### config.mk
export PLATFORM = asap7
export DESIGN_NAME = czonotope_unload
export DESIGN_NICKNAME = d
export VERILOG_FILES = /design/src/rtl/czonotope_unload.sv
export SDC_FILE = /design/constraint.sdc
export NUM_CORES = 1
export LEC_CHECK = 0
export BUFFER_PORTS_ARGS = -buffer_cell BUFx2_ASAP7_75t_R
export CAP_MARGIN = 10
export CELL_PAD_IN_SITES_DETAIL_PLACEMENT = 0
export CELL_PAD_IN_SITES_GLOBAL_PLACEMENT = 1
export CORE_MARGIN = 2
export CORE_UTILIZATION = 40
export CORNER = BC
export DETAILED_ROUTE_END_ITERATION = 10
export PLACE_DENSITY = 0.77
export SETUP_SLACK_MARGIN = 15.0
export SYNTH_ARGS = -nofsm -noshare
export SYNTH_HDL_FRONTEND = slang
export SYNTH_SLANG_ARGS = --single-unit
### constraint.sdc
# times in ps, capacitances in fF
create_clock -name clk_i -period 320 [get_ports clk_i]
set_clock_uncertainty 20 [all_clocks]
set_input_delay 32 -clock clk_i [delete_from_list [all_inputs] [get_ports clk_i]]
set_output_delay 32 -clock clk_i [all_outputs]
set_load 1 [all_outputs]
### src/rtl/czonotope_unload.sv
// czonotope_unload: streams a constrained zonotope (c, G, A, b) out of four
// synchronous-read result memories as one word per valid/ready handshake.
// Order: c, then G column-major, then A column-major, then b.
// A 2-entry output FIFO absorbs the one-cycle memory latency plus the capture
// register, so the stream runs at one word per cycle while m_ready stays high.
// Optional feature macro: CZ_UNLOAD_NAN_FLAG_EN. When defined, nan_o is a
// sticky flag for handshaken words with an all-ones exponent (NaN/Inf).
module czonotope_unload #(
  parameter int NMAX       = 3,
  parameter int NGMAX      = 15,
  parameter int NCMAX      = 12,
  parameter int DATA_WIDTH = 32,
  parameter int NW         = $clog2(NMAX) + 1,
  parameter int GW         = $clog2(NGMAX) + 1,
  parameter int CW         = $clog2(NCMAX) + 1
) (
  input  logic                  clk_i,
  input  logic                  rst_i,
  input  logic                  start_i,
  input  logic [NW-1:0]         n_i,
  input  logic [GW-1:0]         ng_i,
  input  logic [CW-1:0]         nc_i,
  output logic [NW-1:0]         c_addr,
  input  logic [DATA_WIDTH-1:0] c_rdata,
  output logic [NW-1:0]         G_raddr,
  output logic [GW-1:0]         G_caddr,
  input  logic [DATA_WIDTH-1:0] G_rdata,
  output logic [CW-1:0]         A_raddr,
  output logic [GW-1:0]         A_caddr,
  input  logic [DATA_WIDTH-1:0] A_rdata,
  output logic [CW-1:0]         b_addr,
  input  logic [DATA_WIDTH-1:0] b_rdata,
  output logic                  m_valid,
  input  logic                  m_ready,
  output logic [DATA_WIDTH-1:0] m_data,
  output logic [1:0]            m_sec,
  output logic                  m_last,
  output logic                  busy,
  output logic                  done,
  output logic                  err,
  output logic                  nan_o
);

  localparam int IW = (NW > CW) ? NW : CW;  // shared row counter width
  localparam int EW = DATA_WIDTH + 3;       // FIFO entry: {last, sec, data}

  localparam logic [2:0] S_IDLE  = 3'd0;
  localparam logic [2:0] S_C     = 3'd1;
  localparam logic [2:0] S_G     = 3'd2;
  localparam logic [2:0] S_A     = 3'd3;
  localparam logic [2:0] S_B     = 3'd4;
  localparam logic [2:0] S_DRAIN = 3'd5;

  logic [2:0]    state_reg;
  logic [IW-1:0] row_reg;
  logic [GW-1:0] col_reg;
  logic [NW-1:0] n_reg;
  logic [GW-1:0] ng_reg;
  logic [CW-1:0] nc_reg;
  logic          done_reg;
  logic          err_reg;

  // Read issued last cycle: its data is on the memory outputs this cycle.
  logic          pend_reg;
  logic [1:0]    pend_sec_reg;
  logic          pend_last_reg;

  logic [EW-1:0] fifo_reg [0:1];
  logic          wr_ptr_reg;
  logic          rd_ptr_reg;
  logic [1:0]    count_reg;

  logic          in_sec;
  logic          pop;
  logic [2:0]    occ;
  logic          issue;
  logic          sec_end;
  logic          row_end;
  logic [2:0]    next_sec;
  logic [1:0]    tag;
  logic          range_bad;
  logic [IW-1:0] n_last;
  logic [IW-1:0] nc_last;
  logic [GW-1:0] ng_last;
  logic [EW-1:0] head;
  logic [DATA_WIDTH-1:0] wr_data;

  assign in_sec    = (state_reg == S_C) || (state_reg == S_G) ||
                     (state_reg == S_A) || (state_reg == S_B);
  assign head      = fifo_reg[rd_ptr_reg];
  assign m_valid   = (count_reg != 2'd0);
  assign pop       = m_valid && m_ready;
  // Space check counts the word already in flight and frees a same-cycle pop.
  assign occ       = {1'b0, count_reg} + {2'b00, pend_reg} - {2'b00, pop};
  assign issue     = in_sec && (occ < 3'd2);
  assign range_bad = (n_i > NW'(NMAX)) || (ng_i > GW'(NGMAX)) || (nc_i > CW'(NCMAX));
  assign n_last    = IW'(n_reg) - IW'(1);
  assign nc_last   = IW'(nc_reg) - IW'(1);
  assign ng_last   = ng_reg - GW'(1);

  assign m_data = m_valid ? head[DATA_WIDTH-1:0] : '0;
  assign m_sec  = m_valid ? head[DATA_WIDTH+1:DATA_WIDTH] : 2'd0;
  assign m_last = m_valid ? head[DATA_WIDTH+2] : 1'b0;
  assign busy   = (state_reg != S_IDLE);
  assign done   = done_reg;
  assign err    = err_reg;

  // Addresses follow the walk counters only in their own section, else 0.
  assign c_addr  = (state_reg == S_C) ? row_reg[NW-1:0] : '0;
  assign G_raddr = (state_reg == S_G) ? row_reg[NW-1:0] : '0;
  assign G_caddr = (state_reg == S_G) ? col_reg : '0;
  assign A_raddr = (state_reg == S_A) ? row_reg[CW-1:0] : '0;
  assign A_caddr = (state_reg == S_A) ? col_reg : '0;
  assign b_addr  = (state_reg == S_B) ? row_reg[CW-1:0] : '0;

  // Per-section end-of-row / end-of-section detection and section chaining.
  always_comb begin
    sec_end  = 1'b0;
    row_end  = 1'b0;
    next_sec = S_DRAIN;
    tag      = 2'd0;
    case (state_reg)
      S_C: begin
        row_end  = (row_reg == n_last);
        sec_end  = row_end;
        next_sec = (ng_reg != '0) ? S_G : ((nc_reg != '0) ? S_B : S_DRAIN);
        tag      = 2'd0;
      end
      S_G: begin
        row_end  = (row_reg == n_last);
        sec_end  = row_end && (col_reg == ng_last);
        next_sec = (nc_reg != '0) ? S_A : S_DRAIN;
        tag      = 2'd1;
      end
      S_A: begin
        row_end  = (row_reg == nc_last);
        sec_end  = row_end && (col_reg == ng_last);
        next_sec = S_B;
        tag      = 2'd2;
      end
      S_B: begin
        row_end  = (row_reg == nc_last);
        sec_end  = row_end;
        next_sec = S_DRAIN;
        tag      = 2'd3;
      end
      default: ;
    endcase
  end

  // Select the memory whose read was issued last cycle.
  always_comb begin
    wr_data = c_rdata;
    case (pend_sec_reg)
      2'd1:    wr_data = G_rdata;
      2'd2:    wr_data = A_rdata;
      2'd3:    wr_data = b_rdata;
      default: wr_data = c_rdata;
    endcase
  end

  // Transfer FSM: start/range check, walk counters, completion pulse.
  always_ff @(posedge clk_i or posedge rst_i) begin
    if (rst_i) begin
      state_reg <= S_IDLE;
      row_reg   <= '0;
      col_reg   <= '0;
      n_reg     <= '0;
      ng_reg    <= '0;
      nc_reg    <= '0;
      done_reg  <= 1'b0;
      err_reg   <= 1'b0;
    end else begin
      done_reg <= 1'b0;
      case (state_reg)
        S_IDLE: begin
          if (start_i) begin
            n_reg   <= n_i;
            ng_reg  <= ng_i;
            nc_reg  <= nc_i;
            err_reg <= range_bad;
            row_reg <= '0;
            col_reg <= '0;
            if (range_bad || (n_i == '0)) begin
              done_reg <= 1'b1;
            end else begin
              state_reg <= S_C;
            end
          end
        end
        S_DRAIN: begin
          if (pop && head[DATA_WIDTH+2]) begin
            state_reg <= S_IDLE;
            done_reg  <= 1'b1;
          end
        end
        default: begin
          if (issue) begin
            if (sec_end) begin
              state_reg <= next_sec;
              row_reg   <= '0;
              col_reg   <= '0;
            end else if (row_end) begin
              row_reg <= '0;
              col_reg <= col_reg + GW'(1);
            end else begin
              row_reg <= row_reg + IW'(1);
            end
          end
        end
      endcase
    end
  end

  // Track the read in flight so its data is captured one cycle later.
  always_ff @(posedge clk_i or posedge rst_i) begin
    if (rst_i) begin
      pend_reg      <= 1'b0;
      pend_sec_reg  <= 2'd0;
      pend_last_reg <= 1'b0;
    end else begin
      pend_reg      <= issue;
      pend_sec_reg  <= tag;
      pend_last_reg <= issue && sec_end && (next_sec == S_DRAIN);
    end
  end

  // Two-entry output FIFO; writes are only possible when space was reserved.
  always_ff @(posedge clk_i or posedge rst_i) begin
    if (rst_i) begin
      fifo_reg[0] <= '0;
      fifo_reg[1] <= '0;
      wr_ptr_reg  <= 1'b0;
      rd_ptr_reg  <= 1'b0;
      count_reg   <= 2'd0;
    end else begin
      if (pend_reg) begin
        fifo_reg[wr_ptr_reg] <= {pend_last_reg, pend_sec_reg, wr_data};
        wr_ptr_reg           <= ~wr_ptr_reg;
      end
      if (pop) begin
        rd_ptr_reg <= ~rd_ptr_reg;
      end
      count_reg <= count_reg + {1'b0, pend_reg} - {1'b0, pop};
    end
  end

`ifdef CZ_UNLOAD_NAN_FLAG_EN
  logic nan_reg;

  // Sticky non-finite detector on accepted words; cleared by a new start.
  always_ff @(posedge clk_i or posedge rst_i) begin
    if (rst_i) begin
      nan_reg <= 1'b0;
    end else if ((state_reg == S_IDLE) && start_i) begin
      nan_reg <= 1'b0;
    end else if (pop && (&m_data[30:23])) begin
      nan_reg <= 1'b1;
    end
  end

  assign nan_o = nan_reg;
`else
  assign nan_o = 1'b0;
`endif

endmodule

==> impl_metrics.py, run 1 <==
metrics = {
    "grt": {
        "track_usage": 0.0740,
        "grt_pass1_vias": 7973,
        "grt_overflow_total": 0,
        "grt_max_degree": 69,
        "grt_first_pass_wirelength_um": 4050,
    },
    "setup_path": {
        "worst_ep_required_time_ps": 268,
        "reg2reg_from": "state_reg[1]$_DFFE_PP0P_",
        "critPathMaxStageDelay_ps": 57,
        "rr_worst_depth": 6,
        "end_kind": "output pin",
        "cp.arrival_ps": 238,
        "critical_path.max_fanout": 68,
        "worst_setup_path_start_kind": "flop",
        "cp_slowest_cell": "DFFASRHQNx1",
        "startpoint": "rd_ptr_reg$_DFFE_PP0P_",
        "crit_buf_inv": 2,
        "crit_family": "flip-flops",
        "crit_cells": 4,
        "cp_cell_sequence": "BUFx6f > NAND2x1 > OA211x2 > BUFx2",
        "critical_path_class": "flop to output pin",
        "r2r_slack_ps": 39,
    },
    "floorplan": {
        "io_pins": 211,
        "die_x_um": 20.4,
        "fp.dieH_um": 20.4,
        "core_area_um2": 265,
        "die_area_um2": 418,
        "initial_utilization": 0.408,
        "core.rowCount": 60,
    },
    "detailed_routing": {
        "wl_m2_um": 979,
        "wl_per_cell_um": 1.93,
        "vias": 8686,
        "post-route-drc-count": 0,
        "via_per_inst": 6.40,
        "wl_m4_um": 278,
        "ant_nets": 0,
        "drt_pre_antenna_iters": 4,
        "wl_m3_um": 1200,
        "routed_wl_um": 2620,
        "drtIter0Drc": 177,
    },
    "cells_and_area": {
        "antenna_cells": 0,
        "final_core_util": 0.512,
        "stdcell_area_um2": 136,
        "register_area_um2": 40.2,
        "nets": 1377,
        "largest_reg_flops": 70,
        "multi_input_area_um2": 57.3,
        "syn2layout_area_growth_pct": 25.6,
        "drive_above_1_share": 0.433,
        "n_fill_cell": 1485,
    },
    "yosys": {
        "ys_warn_count": 1,
        "netlist_top_cells_area": "DFFASRHQNx1 (37%), AO21x1 (9.0%), OA211x2 (8.0%)",
        "synth_cell_types": 39,
        "synth_seq_area_share": 0.372,
        "yosysTopAreaCell": "DFFASRHQNx1",
        "synthCells": 878,
        "syn_area_um2": 108,
        "synth_top_area_share": 0.372,
        "ys_ff_latch": 106,
        "synth_area_per_cell_um2": 0.123,
    },
    "sta": {
        "finalCriticalPeriod_ps": 290,
        "hold_violations": 0,
        "setup_viol": 0,
        "final.period_utilization": 0.907,
        "worstMarginPinSlew_ps": 130,
        "layout_setup_ws_ps": 29.6,
        "finalSetupTns_ps": 0,
        "maxSlewViolCount": 0,
        "slew_headroom": 0.592,
        "max_freq_ghz": 3.44,
        "rsz0062_at_grt": "no",
    },
    "placement": {
        "dpl.hpwl_um": 1960,
        "dp_slack_ps": 44.0,
        "portBuffers": 209,
        "place_congestion": 0.561,
        "placed_area_um2": 129,
    },
    "cts": {
        "clk_pin_slew_ps": 24,
        "cts_buffer_depth": 2,
        "postCtsSetupBuffers": 0,
        "clk_latency_ps": 52,
        "cts_root_buffer": "BUFx4",
        "cts_tree": "built",
        "clock-sinks": 106,
        "h-tree-depth": 3,
        "cts_buffers": 9,
    },
    "pwr": {
        "powerDensity_nw_per_um2": 5870,
        "peakVddDrop_uv": 3210,
        "leakagePower_uw": 0.0779,
    },
    "min_path": {
        "hold_path_class": "primary input to flop",
        "hp-start": "b_rdata[15]",
        "whs_path_depth": 4,
    },
    "run": {
        "maxCapViolations": 0,
    },
    "status": {
        "status": "finished, final reports clean",
    },
}
[synthesized netlist by cell type (all sizes together)]
library cell / number
AO32: 3
OR4: 2
NOR3: 3
OAI22: 1
XNOR2: 16
TIEHI: 1
XOR2: 5
OR2: 3
AND2: 51
AND4: 8
OR5: 2
AND3: 29
INV: 129
NAND2: 94
NOR2: 81
AO21: 112
TIELO: 1
NAND3: 5
AO31: 1
AO221: 3
AOI21: 3
DFFASRHQN: 106
AOI211: 1
OA31: 1
AOI221: 1
OR3: 11
OAI21: 8
OA22: 1
BUF: 63
OA211: 74
OA21: 59
[what timing repair did]
item                      4_1_cts  5_1_grt
hold buffers                   69        3
hold endpoints to repair      101        5
resized for setup               0        0
[cell usage in the layout (no fill, tap or decap), types with 2 or more instances in the layout]
master / netlist / final
NOR2x1: 80 / 79
NAND3x1: 5 / 5
NAND2x1: 93 / 93
NOR2x2: 1 / 2
AOI21x1: 3 / 3
NOR3x1: 3 / 3
BUFx3: 4 / 14
BUFx6f: 2 / 6
BUFx2: 56 / 282
INVx2: 2 / 3
BUFx4: 0 / 9
OR4x1: 2 / 2
OR2x2: 3 / 3
INVx5: 0 / 3
OR5x1: 2 / 2
OA211x2: 74 / 74
AO221x2: 3 / 3
DFFASRHQNx1: 106 / 106
XOR2x2: 5 / 5
AO32x1: 3 / 3
AND2x2: 51 / 51
OR3x1: 11 / 11
AND3x1: 29 / 29
OA21x2: 59 / 59
AND4x1: 8 / 8
XNOR2x2: 14 / 14
TIEHIx1: 1 / 106
OAI21x1: 8 / 8
AO21x1: 111 / 111
INVx1: 127 / 126
XNOR2x1: 2 / 2
[path summary, 6_finish.rpt]
check	to
min	fifo_reg[15]$_DFFE_PP0P_
max in group asynchronous	fifo_reg[52]$_DFFE_PP0P_
max reg2reg	state_reg[0]$_DFFE_PP0P_
min in group asynchronous	n_reg[1]$_DFFE_PP0P_
min reg2reg	fifo_reg[34]$_DFFE_PP0P_
max	m_data[29]
[power by group]
part	switching [uW]	internal (uW)
sequential	2.70	291
combinational	107	106
clock	174	117
total	284	514
[worst register-to-register path, stage delays in order, from the launching register on]
cell and delay [ps]:
DFFASRHQNx1 71, INVx1 44, OR3x1 41, OR3x1 29, NAND2x1 21, OA211x2 25, OA22x2 16
[routing by layer]
| metal | vias to the layer above | track usage | part of all wire |
|---|---|---|---|
| M3 | 417 | 0.143 | 0.46 |
| M2 | 4665 | 0.163 | 0.37 |
| M5 | 2 | 0.0261 | 0.061 |
| M1 | 3476 | - | - |
| M6 | 0 | 0 | 0 |
| M4 | 126 | 0.0320 | 0.11 |
| M7 | - | 0 | 0 |
[logic make-up after synthesis]
group | synth area share
simple gates | 0.242
compound gates | 0.256
buf+inv | 0.0973
flops | 0.372
xor+xnor | 0.0314
other cells | 0.000809
[cell type report]
type	instances	share of cell area
clock inverters	4	0.00290
clock buffers	12	0.0103
inverters	129	0.0419
repair buffers	301	0.166
tie cells	107	0.0345
flip-flops and latches	106	0.296
multi-input cells	578	0.422
well taps	120	0.0258
[stage by stage]
step	hold slack (ps)	cells	power [uW]
6_report	3.22	1357	797
5_1_grt	0.0688	1357	829
4_1_cts	0.0195	1354	800
3_5_place_dp	28.6	1269	499
3_3_place_gp	28.5	1269	498
2_1_floorplan	16.9	983	447
(Power assumes the default switching activity.)
==> run 2: changes to the inputs <==
--- a/config.mk
+++ b/config.mk
@@ -9,6 +9,7 @@
 export CAP_MARGIN = 10
 export CELL_PAD_IN_SITES_DETAIL_PLACEMENT = 0
 export CELL_PAD_IN_SITES_GLOBAL_PLACEMENT = 1
+export CORE_ASPECT_RATIO = 1.1
 export CORE_MARGIN = 2
 export CORE_UTILIZATION = 40
 export CORNER = BC
==> impl_metrics.py, run 2 (synthesis results as in run 1) <==
metrics = {
    "grt": {
        "track_usage": 0.0740,
        "grt_max_degree": 99,
        "grt_first_pass_wirelength_um": 4090,
        "grt_pass1_vias": 7908,
        "grt_overflow_total": 0,
    },
    "cts": {
        "hold_buffers": 73,
        "cts_buffer_depth": 2,
        "cts_root_buffer": "BUFx4",
        "h-tree-depth": 3,
        "cts_resized": 0,
        "postCtsSetupBuffers": 0,
        "cts_tree": "built",
        "cts_buffers": 9,
        "clk_latency_ps": 51,
        "clk_pin_slew_ps": 23,
        "clock-sinks": 106,
    },
    "cells_and_area": {
        "largest_reg_flops": 70,
        "drive_above_1_share": 0.433,
        "layout_commonest_cell": "BUFx2",
        "syn2layout_area_growth_pct": 25.7,
        "layout_common_cells": "BUFx2 (283), INVx1 (126), AO21x1 (111)",
        "antenna_cells": 0,
        "nets": 1376,
    },
    "min_path": {
        "hold_path_class": "primary input to asynchronous set/reset pin",
    },
    "placement": {
        "place_congestion": 0.557,
        "dpl.hpwl_um": 1950,
        "dp_slack_ps": 48.4,
        "portBuffers": 209,
    },
    "sta": {
        "slew_headroom": 0.0116,
        "hold_violations": 0,
        "worstMarginPinSlew_ps": 316,
        "maxSlewViolCount": 0,
        "max_freq_ghz": 3.35,
        "layout_setup_ws_ps": 21.1,
        "final.period_utilization": 0.934,
        "setup_viol": 0,
        "finalSetupTns_ps": 0,
        "rsz0062_at_grt": "no",
        "finalCriticalPeriod_ps": 299,
    },
    "setup_path": {
        "critical_path.max_fanout": 98,
        "critical_path_class": "flop to flop",
        "cp.arrival_ps": 325,
        "worst_setup_path_start_kind": "flop",
        "reg2reg_from": "pend_sec_reg[0]$_DFF_PP0_",
        "r2r_slack_ps": 21,
        "startpoint": "pend_sec_reg[0]$_DFF_PP0_",
        "end_kind": "flop",
        "worst_ep_required_time_ps": 346,
    },
    "floorplan": {
        "core_area_um2": 265,
        "core.rowCount": 63,
        "die_area_um2": 418,
        "io_pins": 211,
        "die_x_um": 19.7,
        "fp.dieH_um": 21.2,
        "initial_utilization": 0.407,
    },
    "detailed_routing": {
        "ant_nets": 0,
        "vias": 8710,
        "drtIter0Drc": 181,
        "drt_pre_antenna_iters": 4,
        "via_per_inst": 6.40,
        "routed_wl_um": 2640,
        "post-route-drc-count": 0,
        "wl_per_cell_um": 1.94,
    },
    "pwr": {
        "peakVddDrop_uv": 3750,
        "powerDensity_nw_per_um2": 5820,
        "leakagePower_uw": 0.0775,
    },
    "run": {
        "maxCapViolations": 0,
    },
    "status": {
        "status": "finished, final reports clean",
    },
}
-- run 2: worst paths after layout --
path | to | cells after the start
worst max-delay path | fifo_reg[1]$_DFFE_PP0P_ | 5
worst max register to register | fifo_reg[1]$_DFFE_PP0P_ | 5
max in group asynchronous | fifo_reg[52]$_DFFE_PP0P_ | 5
worst min-delay path | fifo_reg[36]$_DFFE_PP0P_ | 5
min in group clk_i | fifo_reg[16]$_DFFE_PP0P_ | 4
worst min register to register | fifo_reg[69]$_DFFE_PP0P_ | 2
-- run 2: metrics by stage --
stage	utilization	cell area, um^2	instances	total power [uW]	hold WS (ps)
final	0.512	136	1362	791	1.76
after detailed placement	0.484	129	1272	502	26.4
after global placement	0.484	129	1272	501	26.3
after CTS	0.512	136	1361	793	0.0603
after global routing	0.512	136	1362	819	0.829
after floorplan	-	113	983	447	16.9
-- run 2: area by class of cell --
class,instances,area (um^2)
Fill cell,1495,130
Multi-Input combinational cell,578,57.3
Sequential cell,106,40.2
Timing Repair Buffer,300,22.4
Inverter,129,5.69
Tie cell,107,4.68
Tap cell,126,3.67
Clock buffer,10,1.09
Clock inverter,6,0.802
-- run 2: critical path, cell delays in order, from the launching register on --
cell and delay, ps:
DFFASRHQNx1 48, BUFx6f 23, AND2x2 56, AO21x1 17, OA21x2 18, AO21x1 15
-- run 2: report_power, final --
group          switching [uW]  leakage [uW]  internal (uW)
clock                     184       0.00130           97.3
sequential              0.889        0.0110            291
combinational             110        0.0652            109
-- run 2: routing by layer --
layer	vias to the layer above	track usage	wire [um]
M5	2	0.0280	144
M3	460	0.141	1210
M2	4642	0.167	1030
M7	-	0	0
M4	132	0.0269	251
M6	0	0	0
M1	3474	-	-
==> run 3: changes to the inputs <==
--- a/config.mk
+++ b/config.mk
@@ -9,7 +9,7 @@
 export CAP_MARGIN = 10
 export CELL_PAD_IN_SITES_DETAIL_PLACEMENT = 0
 export CELL_PAD_IN_SITES_GLOBAL_PLACEMENT = 1
-export CORE_ASPECT_RATIO = 1.1
+export CORE_ASPECT_RATIO = 1.2
 export CORE_MARGIN = 2
 export CORE_UTILIZATION = 40
 export CORNER = BC
==> impl_metrics.py, run 3 (synthesis results as in run 1) <==
metrics = {
    "grt": {
        "grt_max_degree": 70,
        "grt_first_pass_wirelength_um": 4130,
        "grt_pass1_vias": 7951,
        "track_usage": 0.0756,
        "grt_overflow_total": 0,
    },
    "floorplan": {
        "io_pins": 211,
        "fp.dieH_um": 22.0,
        "die_x_um": 19.0,
        "core_area_um2": 266,
        "initial_utilization": 0.407,
        "core.rowCount": 66,
        "die_area_um2": 418,
    },
    "cells_and_area": {
        "syn2layout_area_growth_pct": 25.3,
        "layout_commonest_cell": "BUFx2",
        "largest_reg_flops": 70,
        "nets": 1374,
        "layout_common_cells": "BUFx2 (278), INVx1 (126), AO21x1 (111)",
        "antenna_cells": 0,
        "drive_above_1_share": 0.431,
    },
    "detailed_routing": {
        "wl_per_cell_um": 1.96,
        "vias": 8658,
        "ant_nets": 0,
        "wl_m3_um": 1250,
        "routed_wl_um": 2680,
        "drtIter0Drc": 240,
        "post-route-drc-count": 0,
        "via_per_inst": 6.34,
        "wl_m2_um": 1010,
        "drt_pre_antenna_iters": 4,
        "wl_m4_um": 247,
    },
    "setup_path": {
        "r2r_slack_ps": 43,
        "critPathMaxStageDelay_ps": 73,
        "critical_path_class": "flop to output pin",
        "cp_slowest_cell": "DFFASRHQNx1",
        "cp.arrival_ps": 228,
        "end_kind": "output pin",
        "worst_setup_path_start_kind": "flop",
        "worst_ep_required_time_ps": 268,
        "cp_cell_sequence": "INVx1 > OR3x1 > NOR2x1 > BUFx2",
        "critical_path.max_fanout": 10,
    },
    "cts": {
        "clock-sinks": 106,
        "cts_buffers": 9,
        "postCtsSetupBuffers": 0,
        "cts_root_buffer": "BUFx4",
        "cts_resized": 0,
        "hold_buffers": 59,
        "cts_buffer_depth": 2,
        "cts_tree": "built",
        "h-tree-depth": 3,
        "clk_latency_ps": 50,
        "clk_pin_slew_ps": 23,
    },
    "sta": {
        "maxSlewViolCount": 0,
        "setup_viol": 0,
        "worstMarginPinSlew_ps": 178,
        "finalSetupTns_ps": 0,
        "layout_setup_ws_ps": 39.7,
        "finalCriticalPeriod_ps": 280,
        "max_freq_ghz": 3.57,
        "rsz0062_at_grt": "no",
        "final.period_utilization": 0.876,
        "slew_headroom": 0.444,
        "hold_violations": 0,
    },
    "min_path": {
        "hold_path_class": "primary input to flop",
    },
    "pwr": {
        "p_sw_uw": 277,
        "leakagePower_uw": 0.0773,
        "intPower_uw": 489,
        "p_seq_frac": 0.380,
        "swShare": 0.362,
        "pwr-share-clk": 0.340,
        "powerDensity_nw_per_um2": 5660,
        "peakVddDrop_uv": 2690,
        "power_frac_comb": 0.280,
    },
    "status": {
        "status": "finished, final reports clean",
    },
    "placement": {
        "place_congestion": 0.582,
        "dpl.hpwl_um": 2050,
        "dp_slack_ps": 50.2,
        "portBuffers": 209,
    },
    "run": {
        "maxCapViolations": 0,
    },
}
[run 3: critical path, delay by kind of cell (launching register included)]
kind          cells  cell delay [ps]
buf+inv           2               49
simple gates      2               54
flops             1               73
[run 3: cell type report]
cell class              count  area, um^2
fillers                  1573         130
multi-input cells         578        57.3
flip-flops and latches    106        40.2
repair buffers            298        22.2
inverters                 129        5.69
tie cells                 107        4.68
well taps                 132        3.85
clock buffers              11        1.17
clock inverters             4       0.335
[run 3: per-stage QoR]
step / hold WS (ps) / std cells / power (uW) / utilization / area [um^2]
floorplan: 16.9 / 983 / 447 / - / 113
global placement: 27.8 / 1282 / 501 / 0.486 / 129
detailed placement: 27.7 / 1282 / 502 / 0.486 / 129
CTS: 0.0176 / 1356 / 768 / 0.508 / 135
global route: 0.150 / 1365 / 797 / 0.510 / 135
finish: 2.45 / 1365 / 767 / 0.510 / 135
[run 3: worst paths after layout]
kind                                       endpoint  cells past startpoint                     start
setup / recovery                          c_addr[2]                      4  state_reg[1]$_DFFE_PP0P_
max in group asynchronous    wr_ptr_reg$_DFFE_PP0P_                      5                     rst_i
setup reg to reg             row_reg[4]$_DFFE_PP0P_                      7  state_reg[1]$_DFFE_PP0P_
min in group asynchronous  fifo_reg[26]$_DFFE_PP0P_                      5                     rst_i
hold / removal             fifo_reg[30]$_DFFE_PP0P_                      4               b_rdata[30]
hold reg to reg            fifo_reg[32]$_DFFE_PP0P_                      2  fifo_reg[32]$_DFFE_PP0P_
[run 3: power groups by stage]
stage	Clock [uW]	Sequential, uW	Combinational [uW]
after floorplan	0	302	146
after detailed placement	0	302	200
final	261	292	214
after CTS	263	292	213
after global placement	0	302	200
after global routing	277	292	228
[run 3: layer usage]
layer	global-route usage	part of all wire	vias up
M7	0	0	-
M6	0	0	0
M5	0.0322	0.063	0
M4	0.0274	0.092	137
M3	0.149	0.47	448
M2	0.162	0.38	4604
M1	-	-	3469
